--- src/rtl/pc_sequencer.sv ---
// Program-counter sequencer: owns the PC, selects the next fetch address from
// opcode/jump field/zero flag, and provides CALL/RET through a return-address stack.
module pc_sequencer #(
  parameter int PC_WIDTH    = 10,
  parameter int STACK_DEPTH = 4
) (
  input  logic                               clk,
  input  logic                               reset,
  input  logic [5:0]                         opcode,
  input  logic [PC_WIDTH-1:0]                dir_salto,
  input  logic                               z,
  input  logic                               stall,
  output logic [PC_WIDTH-1:0]                pc,
  output logic [$clog2(STACK_DEPTH+1)-1:0]   sp_level,
  output logic                               stack_full,
  output logic                               stack_empty,
  output logic                               err_overflow,
  output logic                               err_underflow
);

  localparam int SPW = $clog2(STACK_DEPTH + 1);
  localparam int IW  = $clog2(STACK_DEPTH);

  localparam logic [5:0] OP_J    = 6'b000100;
  localparam logic [5:0] OP_JZ   = 6'b000101;
  localparam logic [5:0] OP_JNZ  = 6'b000110;
  localparam logic [5:0] OP_CALL = 6'b000111;
  localparam logic [5:0] OP_RET  = 6'b001000;

  localparam logic [PC_WIDTH-1:0] PC_ONE  = PC_WIDTH'(1);
  localparam logic [SPW-1:0]      SP_ONE  = SPW'(1);
  localparam logic [SPW-1:0]      SP_FULL = SPW'(STACK_DEPTH);

  logic [PC_WIDTH-1:0] pc_q, pc_d, pc_inc;
  logic [SPW-1:0]      sp_q, sp_d, sp_dec;
  logic                ovf_q, ovf_d, unf_q, unf_d;
  logic                push;
  logic                full, empty;
  logic [IW-1:0]       push_idx, pop_idx;

  logic [PC_WIDTH-1:0] stack_mem [STACK_DEPTH];

  assign full     = (sp_q == SP_FULL);
  assign empty    = (sp_q == '0);
  assign pc_inc   = pc_q + PC_ONE;
  assign sp_dec   = sp_q - SP_ONE;
  assign push_idx = sp_q[IW-1:0];
  assign pop_idx  = sp_dec[IW-1:0];

  // Next-state selection; stall freezes every piece of architectural state.
  always_comb begin
    pc_d  = pc_q;
    sp_d  = sp_q;
    ovf_d = ovf_q;
    unf_d = unf_q;
    push  = 1'b0;
    if (!stall) begin
      pc_d = pc_inc;
      case (opcode)
        OP_J:   pc_d = dir_salto;
        OP_JZ:  if (z)  pc_d = dir_salto;
        OP_JNZ: if (!z) pc_d = dir_salto;
        OP_CALL: begin
          if (!full) begin
            push = 1'b1;
            pc_d = dir_salto;
            sp_d = sp_q + SP_ONE;
          end else begin
            ovf_d = 1'b1;
          end
        end
        OP_RET: begin
          if (!empty) begin
            pc_d = stack_mem[pop_idx];
            sp_d = sp_dec;
          end else begin
            unf_d = 1'b1;
          end
        end
        default: ;
      endcase
    end
  end

  always_ff @(posedge clk or posedge reset) begin
    if (reset) begin
      pc_q  <= '0;
      sp_q  <= '0;
      ovf_q <= 1'b0;
      unf_q <= 1'b0;
    end else begin
      pc_q  <= pc_d;
      sp_q  <= sp_d;
      ovf_q <= ovf_d;
      unf_q <= unf_d;
    end
  end

  // Entries at or above sp_level are never read, so the storage needs no reset.
  always_ff @(posedge clk) begin
    if (push && !reset) stack_mem[push_idx] <= pc_inc;
  end

  assign pc            = pc_q;
  assign sp_level      = sp_q;
  assign stack_full    = full;
  assign stack_empty   = empty;
  assign err_overflow  = ovf_q;
  assign err_underflow = unf_q;

endmodule

--- config.mk ---
export PLATFORM = asap7
export DESIGN_NAME = pc_sequencer
export DESIGN_NICKNAME = d
export VERILOG_FILES = /design/src/rtl/pc_sequencer.sv
export SDC_FILE = /design/constraint.sdc
export NUM_CORES = 1
export LEC_CHECK = 0
export BUFFER_PORTS_ARGS = -buffer_cell BUFx2_ASAP7_75t_R
export CAP_MARGIN = 15
export CORE_MARGIN = 1
export CORE_UTILIZATION = 30
export CORNER = WC
export DETAILED_ROUTE_END_ITERATION = 8
export GPL_TIMING_DRIVEN = 0
export SKIP_LAST_GASP = 1
export SLEW_MARGIN = 10
export SYNTH_ARGS = -nofsm -noshare
export SYNTH_HDL_FRONTEND = slang
export SYNTH_SLANG_ARGS = --single-unit
--- constraint.sdc ---
# times in ps, capacitances in fF
create_clock -name clk -period 451 [get_ports clk]
set_input_delay 67.65 -clock clk [delete_from_list [all_inputs] [get_ports clk]]
set_output_delay 67.65 -clock clk [all_outputs]
set_load 1 [all_outputs]
Word level (Yosys, flattened, before mapping)
Memory sizes are Yosys's and may differ from the RTL's.
Index checks and enable logic that the tools add are counted.
{"block": "classes", "n_addsub": 3, "n_mux": 13, "reduce_logical": 7, "n_eq_ne": 8, "bitwise": 1}
{"op": "10-bit one-hot mux with 5 select lines", "count": 1}
{"op": "10-bit 2-to-1 mux", "count": 4}
{"op": "6-bit by 3-bit equality test with 1-bit output, second input constant", "count": 4}
{"op": "10-bit by 1-bit adder with 10-bit output, second input constant", "count": 1}
{"op": "6-bit by 4-bit equality test with 1-bit output, second input constant", "count": 1}
{"op": "3-bit 2-to-1 mux", "count": 2}
{"op": "3-bit one-hot mux with 2 select lines", "count": 1}
{"op": "3-bit AND reduction", "count": 2}
{"op": "1-bit 2-to-1 mux", "count": 5}
{"op": "2-bit inequality test, second input constant", "count": 2}
{"op": "4-bit AND reduction", "count": 1}
{"op": "3-bit by 1-bit adder with 3-bit output, second input constant", "count": 1}
{"op": "3-bit equality test, second input constant", "count": 1}
{"op": "3-bit zero test", "count": 1}
{"op": "3-bit by 1-bit subtractor with 3-bit output, second input constant", "count": 1}
{"op": "2-bit nonzero test", "count": 1}
{"op": "1-bit logical AND", "count": 1}
{"op": "1-bit zero test", "count": 1}
{"op": "1-bit NOT", "count": 1}
{"block": "word_totals", "ram_bits": 40, "input_bits": 20, "reg_bits": 15, "memories": 1}
{"memory": "stack_mem", "words": 4, "word_bits": 10, "read_ports": 1, "rd_ports_with_merged_regs": 0, "write_ports": 1, "line": "41", "text": "logic [PC_WIDTH-1:0] stack_mem [STACK_DEPTH];"}

Depth between registers and ports, before layout
Gate-level depths: netlist of run 1.
{"block": "logic_depth", "ltp_word": 7, "mapped_depth": 8}

Worst setup path before layout of run 1
OpenSTA, ideal clock, no wires.
{"block": "synth_timing", "path_type": "register to register", "start": "register pc_q[0] (netlist: pc[0])", "end": "register pc_q[7] (netlist: pc[7])", "n_path_buf": 2, "setup_time_ps": 34.1, "arrival_ps": 383.8, "required_ps": 416.9, "setup_slack_ps": 33.1, "stages_incl_launch_ff": 8, "cell_sequence": "DFFASRHQNx1 -> BUFx3 -> OR4x1 -> BUFx3 -> OR4x1 -> XNOR2x1 -> OA21x2 -> OA22x2"}
{"block": "synth_via", "elab_chain_cells": 3, "word_cells_on_any_way": 6, "cone_classes": "add/sub (1); mux (5)"}
{"item": "start: declaration", "line": "34", "text": "logic [PC_WIDTH-1:0] pc_q, pc_d, pc_inc;"}
{"item": "start signal: assignment", "line": "92", "text": "pc_q <= pc_d;"}
{"item": "10-bit by 1-bit adder with 10-bit output *", "line": "45", "text": "assign pc_inc = pc_q + PC_ONE;"}
{"item": "10-bit 2-to-1 mux, on equally long branches"}
{"item": "10-bit one-hot mux with 5 select lines *", "line": "59", "text": "case (opcode)"}
Mark *: on every way between the ends. The rest lies on a longest branch, timed or not.
A chain may end at the register's enable or synchronous reset.

Worst setup path in the final report of run 1
{"block": "layout_timing", "start": "register pc_q[0] (netlist: pc[0])", "end": "register pc_q[9] (netlist: pc[9])"}
Same word-level chain as after synthesis.

==> reports/qor.txt, run 1 <==
=================================================================================
Max-cap violations                                                              0
Final non-filler cell area                                               54.3 um2
Cell types with the highest counts after synthesis                   NAND2x1, OA21x2, DFFHQNx1
FFs w/ async S/R, synth                                                     27.3%
Overall routing resource usage                                              6.37%
Minimum period implied by the final worst setup slack                      441 ps
Cell taking the most area after synthesis                                DFFHQNx1
Proportion of synthesized chip area in sequential cells                     37.8%
Non-filler cells, final                                                       515
Main flop type after synthesis                                           DFFHQNx1
Final antenna diode count                                                       0
Period utilization                                                          97.7%
Result of the run                                                    complete, no violations
Placed insts                                                                  500
IR Drop Worst-Case VDD                                                  0.00173 V
Placed cell areas                                                        51.7 um2
Number of hold buffers added after cts                                          0
Most area-consuming cells after synthesis                            DFFHQNx1, DFFASRHQNx1, OA21x2
Worst-case reg-to-reg path depth                                                7
Height of the die                                                         14.4 um
CP Data Arrival Time                                                       511 ps
Remaining Overflow, GRT                                                         0
Pwr per Cell Area                                                     6480 nW/um2
Top achievable clock speed                                               2270 MHz
Max Transition Viols Final                                                      0
Cell with the most instances after synthesis                              NAND2x1
Die area                                                                  206 um2
Maximum count of clock buffers along a single path                              2
Overall power                                                            0.352 mW
Cell area after technology mapping                                       45.8 um2
Ordered list of cells on the worst path                              BUFx3 -> OR4x1 -> BUFx3 -> OR3x1 -> XNOR2x2 -> OA21x2 -> OA22x2
Worst flop-to-flop path startpoint                                          pc[0]
Final GP Congestion                                                         0.547
TritonCTS buffer count                                                          5
Count of buffers inserted at the top-level ports                               36
Type of the most critical hold path                                   in -> async
DIE WIDTH                                                                 14.4 um
Tightest slew margin relative to the limit                                  27.4%
Routed wire length                                                        1070 um
Drt first pass iters                                                            4
Area grow syn2layout                                                        18.4%
Via count of the first global-routing pass                                   3264
Worst setup path start                                                      pc[0]
Crit path kind                                                         reg -> reg
Share of Yosys cell area claimed by the top area cell type                  25.4%
RSZ-0062 raised after global routing                                        false
CP startpoint kind                                                      flip-flop
ANT nets after route                                                            0
Clk_skew                                                                  7.06 ps
Setup TNS                                                                    0 ps
Vias                                                                         3373
Placeable core area                                                       150 um2
Pre-CTS setup slack                                                      -21.0 ps
Most common cell type on the critical path                                  BUFx3
Number of unique standard cell types used by synthesis                         32
Cell count after synthesis                                                    360
Transition time at the pin with the least slew margin                      232 ps
DR DRC count                                                                    0
Clock Tree Root                                                             BUFx4
Mean area per synthesized cell                                          0.127 um2
Register clock-pin slew on the reported worst setup and hold paths          50 ps
Critical Path Slowest Stage Cell                                      DFFASRHQNx1
Detail Placement HPWL                                                      794 um
Endpoint class of the critical path                                     flip-flop
Number of standard-cell rows in the floorplan                                  45
Clock insertion delay at the later pin of the skew report                   91 ps
Count of state elements after synthesis                                        55
Leakage power figure                                                       665 nW
Pin count of the biggest net entering global routing                           20
Capturing instance or port of the critical path                             pc[9]
Final hold violation count                                                      0
Setup violation total in the final timing report                                0
YS warnings                                                                     1
Drt wl/cell                                                               2.08 um
Fraction of final layout cells sized beyond drive strength 1                45.4%
Sink Count                                                                     55
Starting utilization of the core area                                       30.6%
Required time of the worst setup path                                      521 ps
TritonCTS clock tree                                                         done
Wire length of the first global-routing pass                              1670 um
Number of DRC violations after detailed-routing iteration 0                   112
R2r setup slk                                                               10 ps
Fin worst setup slack                                                     10.4 ps
Maximum fanout encountered on the critical timing path                          9
Number of ports placed on the die boundary                                     37
Vias per Instance                                                            6.55
Maximum level of the CTS H-tree                                                 2
Highest cell delay on the worst timing path                                 94 ps
Net total in the final layout                                                 444
FF-to-FF End                                                                pc[9]
=================================================================================
-- layer usage --
layer / vias up / wire, um / GRT usage (%)
M4: 35 / 62 / 1.60
M1: 1345 / - / -
M5: 0 / 32 / 1.59
M3: 137 / 552 / 13.7
M6: 0 / 0 / 0
M2: 1856 / 425 / 13.9
M7: - / 0 / 0
-- worst max-delay path, delay by kind of cell, from the launching register on --
kind            cells  cell delay (ps)
flops               1               94
simple gates        2              113
compound gates      2               67
xor+xnor            1               57
buf+inv             2               86
-- repair_timing --
action,CTS,global route
setup endpoints to repair,24,27
cloned,0,0
hold endpoints to repair,0,0
setup buffers,0,7
gates resized for setup,3,4
pin swaps,0,2
-- worst min path at each step --
stage,start,end,slack [ps],cells past startpoint
final,reset,sp_level[1],37,2
after global routing,dir_salto[2],pc[2],34,3
after CTS,dir_salto[2],pc[2],37,3
after detailed placement,stack_mem[1][0],stack_mem[1][0],96,2
after global placement,stack_mem[1][3],stack_mem[1][3],96,2
after floorplan,reset,err_overflow,89,1
-- placed cells by master, fill, tap and decap left out, types with 11 or more instances in the layout --
cell type	n
NAND2x1	55
BUFx2	52
OA21x2	48
DFFHQNx1	40
INVx1	35
OA211x2	25
AO21x1	20
BUFx3	15
DFFASRHQNx1	15
TIEHIx1	15
AND2x2	13
OR3x1	11
-- logic make-up after synthesis --
kind of cell	share of synthesized area, %
compound gates	27.7
xor+xnor	2.48
buf+inv	8.75
flops	37.8
other cells	0.0954
simple gates	23.1
-- layout make-up --
| class | instances | area (um2) |
|---|---|---|
| fill | 751 | 95.3 |
| multi-input combinational | 239 | 24.8 |
| sequential | 55 | 17.4 |
| timing repair buffer | 43 | 3.16 |
| tap | 90 | 2.62 |
| buffer | 27 | 2.35 |
| inverter | 38 | 1.74 |
| clock buffer | 6 | 0.948 |
| tie | 15 | 0.656 |
| clock inverter | 2 | 0.642 |
-- per-stage QoR --
stage	hold slack, ps	util, %
6_report	37.1	36.3
5_1_grt	33.5	36.3
3_5_place_dp	96.1	34.6
3_3_place_gp	96.3	34.6
2_1_floorplan	89.0	-
4_1_cts	36.6	35.9
-- state kept, by name, indices dropped and copies added (netlist names) --
signal,flops
pc,10
sp_level,3
err_overflow,1
err_underflow,1
stack_mem,40
-- where the power goes --
| part | internal, mW | switching, mW | total, mW |
|---|---|---|---|
| clock network | 0.0361 | 0.0412 | 0.0773 |
| logic | 0.0719 | 0.0679 | 0.140 |
| registers | 0.125 | 0.00871 | 0.134 |
No activity file was read; power rests on OpenSTA's default activity.
==> run 2: changes to the inputs <==
Settings changed: CTS_BUF_LIST set to BUFx2_ASAP7_75t_R, MAX_ROUTING_LAYER set to M5, PLACE_DENSITY_LB_ADDON set to 0.1.
==> run 2 against run 1 <==
  * Sequential share of layout area fell by 0.19 points
  * Clock power fell by 30%
  * Largest cell class unchanged
  * Via count rose by 5.8%
==> reports/qor.txt, run 2 (synthesized netlist as in run 1, its figures left out) <==
=================================================================================
Sink Count                                                                     55   unchanged
Register clock-pin slew on the reported worst setup and hold paths          87 ps   was 50 ps
Maximum count of clock buffers along a single path                              2   unchanged
Max-cap violations                                                              0   unchanged
Maximum level of the CTS H-tree                                                 2   unchanged
Detail Placement HPWL                                                      847 um   was 794 um
Top achievable clock speed                                               2250 MHz   was 2270 MHz
Net total in the final layout                                                 455   was 444
CP startpoint kind                                                      flip-flop   unchanged
Overall routing resource usage                                              9.11%   was 6.37%
Clock Tree Root                                                             BUFx2   was BUFx4
Final hold violation count                                                      0   unchanged
Clock insertion delay at the later pin of the skew report                   97 ps   was 91 ps
Commonest non-fill, non-tap cell in the layout                              BUFx2   was NAND2x1
Endpoint class of the critical path                                     flip-flop   unchanged
Non-filler cells, final                                                       526   was 515
Starting utilization of the core area                                       30.6%   unchanged
Vias                                                                         3569   was 3373
Final antenna diode count                                                       0   unchanged
Overall power                                                            0.341 mW   was 0.352 mW
Max Transition Viols Final                                                      0   unchanged
Drt first pass iters                                                            3   was 4
Via count of the first global-routing pass                                   3238   was 3264
Placeable core area                                                       150 um2   unchanged
DIE WIDTH                                                                 14.4 um   unchanged
TritonCTS clock tree                                                         done   unchanged
Remaining Overflow, GRT                                                         0   unchanged
Required time of the worst setup path                                      532 ps   was 521 ps
Maximum fanout encountered on the critical timing path                          9   unchanged
Final non-filler cell area                                               54.6 um2   was 54.3 um2
IR Drop Worst-Case VDD                                                  0.00134 V   was 0.00173 V
M2 Wirelength                                                              523 um   was 425 um
ANT nets after route                                                            0   unchanged
TritonCTS buffer count                                                          5   unchanged
Largest register by flop count                                          stack_mem   unchanged
Top cell family by delay on the critical path                        simple AND/OR/NAND/NOR gates   unchanged
Count of buffers inserted at the top-level ports                               36   unchanged
Critical Path Slowest Stage Cell                                      DFFASRHQNx1   unchanged
Type of the most critical hold path                                     in -> reg   was in -> async
Clk_skew                                                                  11.3 ps   was 7.06 ps
Drt wl/cell                                                               2.27 um   was 2.08 um
Pin count of the biggest net entering global routing                           19   was 20
Highest cell delay on the worst timing path                                112 ps   was 94 ps
Most used cells in the layout excluding fill and tap cells           BUFx2, NAND2x1, OA21x2   was NAND2x1, BUFx2, OA21x2
Number of buffer and inverter instances along the worst setup path              2   unchanged
Placed cell areas                                                        51.7 um2   unchanged
Utilization after layout                                                    36.5%   was 36.3%
Result of the run                                                    complete, no violations   unchanged
CP Data Arrival Time                                                       525 ps   was 511 ps
Tightest slew margin relative to the limit                                  26.2%   was 27.4%
Placed insts                                                                  500   unchanged
Transition time at the pin with the least slew margin                      236 ps   was 232 ps
Fill cells                                                                    767   was 751
Number of standard-cell rows in the floorplan                                  45   unchanged
Minimum period implied by the final worst setup slack                      444 ps   was 441 ps
Ordered list of cells on the worst path                              BUFx6f -> OR4x1 -> BUFx6f -> OR4x1 -> XNOR2x1 -> OA21x2 -> OA22x2   was BUFx3 -> OR4x1 -> BUFx3 -> OR3x1 -> XNOR2x2 -> OA21x2 -> OA22x2
Number of ports placed on the die boundary                                     37   unchanged
Height of the die                                                         14.4 um   unchanged
Area grow syn2layout                                                        19.1%   was 18.4%
Fraction of final layout cells sized beyond drive strength 1                47.2%   was 45.4%
Total M3 wirelength after detailed routing                                 582 um   was 552 um
Wire length of the first global-routing pass                              1790 um   was 1670 um
RSZ-0062 raised after global routing                                         true   was false
Final GP Congestion                                                         0.578   was 0.547
Setup violation total in the final timing report                                0   unchanged
Setup TNS                                                                    0 ps   unchanged
Number of DRC violations after detailed-routing iteration 0                   122   was 112
DR DRC count                                                                    0   unchanged
Pwr per Cell Area                                                     6240 nW/um2   was 6480 nW/um2
Number of flip-flops in the largest register                                   40   unchanged
Leakage power figure                                                       680 nW   was 665 nW
Crit path kind                                                         reg -> reg   unchanged
M4 layer wire length in the routed design                                   52 um   was 62 um
Routed wire length                                                        1190 um   was 1070 um
Period utilization                                                          98.4%   was 97.7%
Vias per Instance                                                            6.79   was 6.55
Die area                                                                  206 um2   unchanged
=================================================================================
## run 2: changes by cell type in the layout (fill, tap and decap cells not counted), moves of 2 or more
cell | before | now
BUFx2 | 52 | 65
INVx6 | 0 | 2
BUFx3 | 15 | 13
BUFx6f | 2 | 8
BUFx4 | 5 | 0
CKINVDCx5p33 | 2 | 0
## run 2: routing by layer
| layer | track usage, % | share of wire (%) | up-vias |
|---|---|---|---|
| M1 | - | - | 1367 |
| M2 | 16.4 | 44 | 2008 |
| M3 | 14.1 | 49 | 154 |
| M4 | 1.60 | 4.4 | 40 |
| M5 | 1.84 | 2.9 | 0 |
| M6 | - | 0 | 0 |
| M7 | - | 0 | - |
## run 2: layout make-up
class,count,area (um2),share of cell area (%)
Buffer,26,2.55,4.68
Multi-Input combinational cell,239,24.9,45.6
Tie cell,15,0.656,1.20
Clock buffer,5,0.365,0.668
Tap cell,90,2.62,4.81
Inverter,38,1.75,3.21
Sequential cell,55,17.4,31.8
Timing Repair Buffer,55,4.13,7.56
Clock inverter,3,0.292,0.534
## run 2: final timing paths
path / start / endpoint / depth (start not counted) / slack (ps)
max in group asynchronous: reset / pc[5] / 2 / 366
min in group asynchronous: reset / sp_level[1] / 2 / 24
max: pc[0] / pc[7] / 7 / 7
min reg2reg: stack_mem[2][3] / stack_mem[2][3] / 2 / 95
max reg2reg: pc[0] / pc[7] / 7 / 7
min: dir_salto[2] / pc[2] / 3 / 20
## run 2: repair_timing
| action | 4_1_cts | 5_1_grt |
|---|---|---|
| resized for setup | 8 | 13 |
| hold buffers | 0 | 0 |
| pin swaps | 2 | 2 |
| endpoints found under the setup margin | 38 | 31 |
| setup buffers | 3 | 15 |
| cloned | 0 | 1 |
## run 2: power breakdown
group	internal [mW]	leakage (nW)	switching [mW]	total (mW)
registers	0.126	161	0.00776	0.134
logic	0.0799	510	0.0727	0.153
clock network	0.0126	9.66	0.0412	0.0539
## run 2: per-stage QoR
step,hold WS (ps),worst slack [ps]
final,20.1,7.21
after global routing,9.78,-5.28
after CTS,16.7,-4.89
after detailed placement,96.5,-26.7
after global placement,96.8,-21.5
after floorplan,89.0,33.1
## run 2: worst reg2reg max path, delay by kind of cell, from the launching register on
family / cells / stage delay [ps]
AND/OR/NAND/NOR: 2 / 129
flip-flops: 1 / 112
buffers and inverters: 2 / 72
AO/OA/AOI/OAI: 2 / 74
XOR/XNOR: 1 / 43
==> run 3: changes to the inputs <==
--- a/config.mk
+++ b/config.mk
@@ -8,4 +8,5 @@
 export BUFFER_PORTS_ARGS = -buffer_cell BUFx2_ASAP7_75t_R
 export CAP_MARGIN = 15
+export CORE_ASPECT_RATIO = 1.5
 export CORE_MARGIN = 1
 export CORE_UTILIZATION = 30
==> constraint.sdc (replaced) <==
# times in ps, capacitances in fF
create_clock -name clk -period 451 [get_ports clk]
set_input_delay 45.1 -clock clk [delete_from_list [all_inputs] [get_ports clk]]
set_output_delay 45.1 -clock clk [all_outputs]
set_load 1 [all_outputs]
==> run 3 against run 2 <==
  * Count of clock-buffer cells in the layout did not move
  * Setup slack improved by 2.4 ps
  * Non-clock buffer count fell by 13
  * Power fell by 4.0%
  * Clock skew rose by 2.2 ps
  * Die area rose by 0.48%
  * Critical path type unchanged
  * Largest cell class unchanged
  * Largest power group unchanged
  * Highest routed layer unchanged
==> reports/qor.txt, run 3 (synthesized netlist as in run 1, its figures left out) <==
=================================================================================
Result of the run                                                    complete, no violations   unchanged
Drt first pass iters                                                            4   was 3
Critical Path Slowest Stage Cell                                      DFFASRHQNx1   unchanged
Pwr per Cell Area                                                     6090 nW/um2   was 6240 nW/um2
Via count of the first global-routing pass                                   3218   was 3238
Final GP Congestion                                                         0.569   was 0.578
Leakage power figure                                                       646 nW   was 680 nW
Maximum fanout encountered on the critical timing path                         10   was 9
Most used cells in the layout excluding fill and tap cells           BUFx2, NAND2x1, OA21x2   unchanged
Detail Placement HPWL                                                      870 um   was 847 um
DR DRC count                                                                    0   unchanged
Utilization after layout                                                    36.0%   was 36.5%
Clock insertion delay at the later pin of the skew report                   95 ps   was 97 ps
CP startpoint kind                                                      flip-flop   unchanged
Minimum period implied by the final worst setup slack                      441 ps   was 444 ps
FF-to-FF End                                                                pc[4]   was pc[7]
Maximum count of clock buffers along a single path                              2   unchanged
Die area                                                                  207 um2   was 206 um2
Highest metal layer used by the detailed router                                M5   unchanged
R2r setup slk                                                               10 ps   was 7 ps
Number of DRC violations after detailed-routing iteration 0                    53   was 122
Vias                                                                         3485   was 3569
Final antenna diode count                                                       0   unchanged
Sink Count                                                                     55   unchanged
Fraction of final layout cells sized beyond drive strength 1                44.9%   was 47.2%
Starting utilization of the core area                                       30.7%   was 30.6%
Final non-filler cell area                                               53.7 um2   was 54.6 um2
Worst-case reg-to-reg path depth                                                8   was 7
TritonCTS buffer count                                                          5   unchanged
Register clock-pin slew on the reported worst setup and hold paths          89 ps   was 87 ps
Required time of the worst setup path                                      554 ps   was 532 ps
RSZ-0062 raised after global routing                                         true   unchanged
Setup violation total in the final timing report                                0   unchanged
Area grow syn2layout                                                        17.2%   was 19.1%
Tightest slew margin relative to the limit                                  26.1%   was 26.2%
M2 Wirelength                                                              452 um   was 523 um
Overall routing resource usage                                              8.97%   was 9.11%
TritonCTS clock tree                                                         done   unchanged
DIE WIDTH                                                                 12.1 um   was 14.4 um
Worst setup path start                                                sp_level[1]   was pc[0]
Crit path kind                                                         reg -> reg   unchanged
Endpoint class of the critical path                                     flip-flop   unchanged
Capturing instance or port of the critical path                             pc[4]   was pc[7]
Routed wire length                                                        1190 um   unchanged
Max Transition Viols Final                                                      0   unchanged
Most common cell type on the critical path                                  BUFx3
M4 layer wire length in the routed design                                   61 um   was 52 um
Count of buffers inserted at the top-level ports                               36   unchanged
Clock Tree Root                                                             BUFx2   unchanged
Height of the die                                                         17.1 um   was 14.4 um
Total M3 wirelength after detailed routing                                 646 um   was 582 um
Remaining Overflow, GRT                                                         0   unchanged
Pin count of the biggest net entering global routing                           20   was 19
Transition time at the pin with the least slew margin                      236 ps   about the same
ANT nets after route                                                            0   unchanged
Number of flip-flops in the largest register                                   40   unchanged
Type of the most critical hold path                                   in -> async   was in -> reg
Wire length of the first global-routing pass                              1770 um   was 1790 um
Vias per Instance                                                            6.54   was 6.79
Maximum level of the CTS H-tree                                                 2   unchanged
Number of ports placed on the die boundary                                     37   unchanged
Top achievable clock speed                                               2270 MHz   was 2250 MHz
Final hold violation count                                                      0   unchanged
Placeable core area                                                       149 um2   was 150 um2
Number of standard-cell rows in the floorplan                                  55   was 45
Drt wl/cell                                                               2.24 um   was 2.27 um
Period utilization                                                          97.9%   was 98.4%
Commonest non-fill, non-tap cell in the layout                              BUFx2   unchanged
Highest cell delay on the worst timing path                                104 ps   was 112 ps
Clk_skew                                                                  13.5 ps   was 11.3 ps
Net total in the final layout                                                 442   was 455
Largest register by flop count                                          stack_mem   unchanged
Max-cap violations                                                              0   unchanged
Placed cell areas                                                        52.3 um2   was 51.7 um2
CP Data Arrival Time                                                       544 ps   was 525 ps
Worst flop-to-flop path startpoint                                    sp_level[1]   was pc[0]
Ordered list of cells on the worst path                              BUFx3 -> NAND3x1 -> INVx2 -> AO22x1 -> BUFx2 -> OA22x2 -> OA211x2 -> BUFx3   was BUFx6f -> OR4x1 -> BUFx6f -> OR4x1 -> XNOR2x1 -> OA21x2 -> OA22x2
IR Drop Worst-Case VDD                                                  0.00181 V   was 0.00134 V
=================================================================================
run 3: area by class of cell:
type,count,area [um2]
multi-input combinational,239,24.8
fill,788,95.4
inverter,38,1.71
clock buffer,5,0.365
buffer,25,2.26
sequential,55,17.4
tap,110,3.21
clock inverter,3,0.248
timing repair buffer,43,3.13
tie,15,0.656
run 3: through the flow:
stage | hold slack, ps | instances | setup TNS (ps) | power (mW) | worst slack (ps)
after global placement | 96.7 | 520 | -403 | 0.276 | -32.4
after global routing | 1.48 | 533 | -20.2 | 0.339 | -7.80
after detailed placement | 96.3 | 520 | -375 | 0.276 | -33.8
final | 6.40 | 533 | 0 | 0.327 | 9.58
after CTS | 3.07 | 530 | 0 | 0.328 | 0.648
after floorplan | 66.4 | 374 | 0 | 0.245 | 33.1
run 3: how the worst min path moves through the flow:
| stage | startpoint | end | slack [ps] | cells past startpoint |
|---|---|---|---|---|
| after floorplan | reset | err_overflow | 66 | 1 |
| after global routing | dir_salto[3] | pc[3] | 1 | 3 |
| after global placement | stack_mem[1][3] | stack_mem[1][3] | 97 | 2 |
| after CTS | dir_salto[9] | pc[9] | 3 | 3 |
| final | reset | pc[8] | 6 | 2 |
| after detailed placement | stack_mem[1][3] | stack_mem[1][3] | 96 | 2 |
run 3: per-layer routing:
metal / track usage [%] / vias up
M4: 1.20 / 30
M2: 14.1 / 1988
M1: - / 1342
M3: 15.8 / 125
M5: 1.83 / 0
M6: - / 0
M7: - / -
run 3: worst max-delay path: cells and delay by family (launching register included):
| family | cells | cell delay [ps] |
|---|---|---|
| buffers and inverters | 4 | 155 |
| AO/OA/AOI/OAI | 3 | 136 |
| flip-flops | 1 | 104 |
| AND/OR/NAND/NOR | 1 | 53 |
run 3: repair_timing:
| item | 4_1_cts | 5_1_grt |
|---|---|---|
| pin swaps | 2 | 2 |
| resized for setup | 5 | 2 |
| setup buffers | 2 | 3 |
| setup endpoints to repair | 37 | 18 |
| hold buffers | 1 | 1 |
| endpoints found under the hold margin | 1 | 1 |
run 3: where the power goes:
group / leakage [nW] / internal [mW] / total, mW / switching [mW]
registers: 161 / 0.126 / 0.134 / 0.00872
clock network: 8.60 / 0.0120 / 0.0515 / 0.0395
logic: 476 / 0.0720 / 0.141 / 0.0686
total: 646 / 0.210 / 0.327 / 0.117
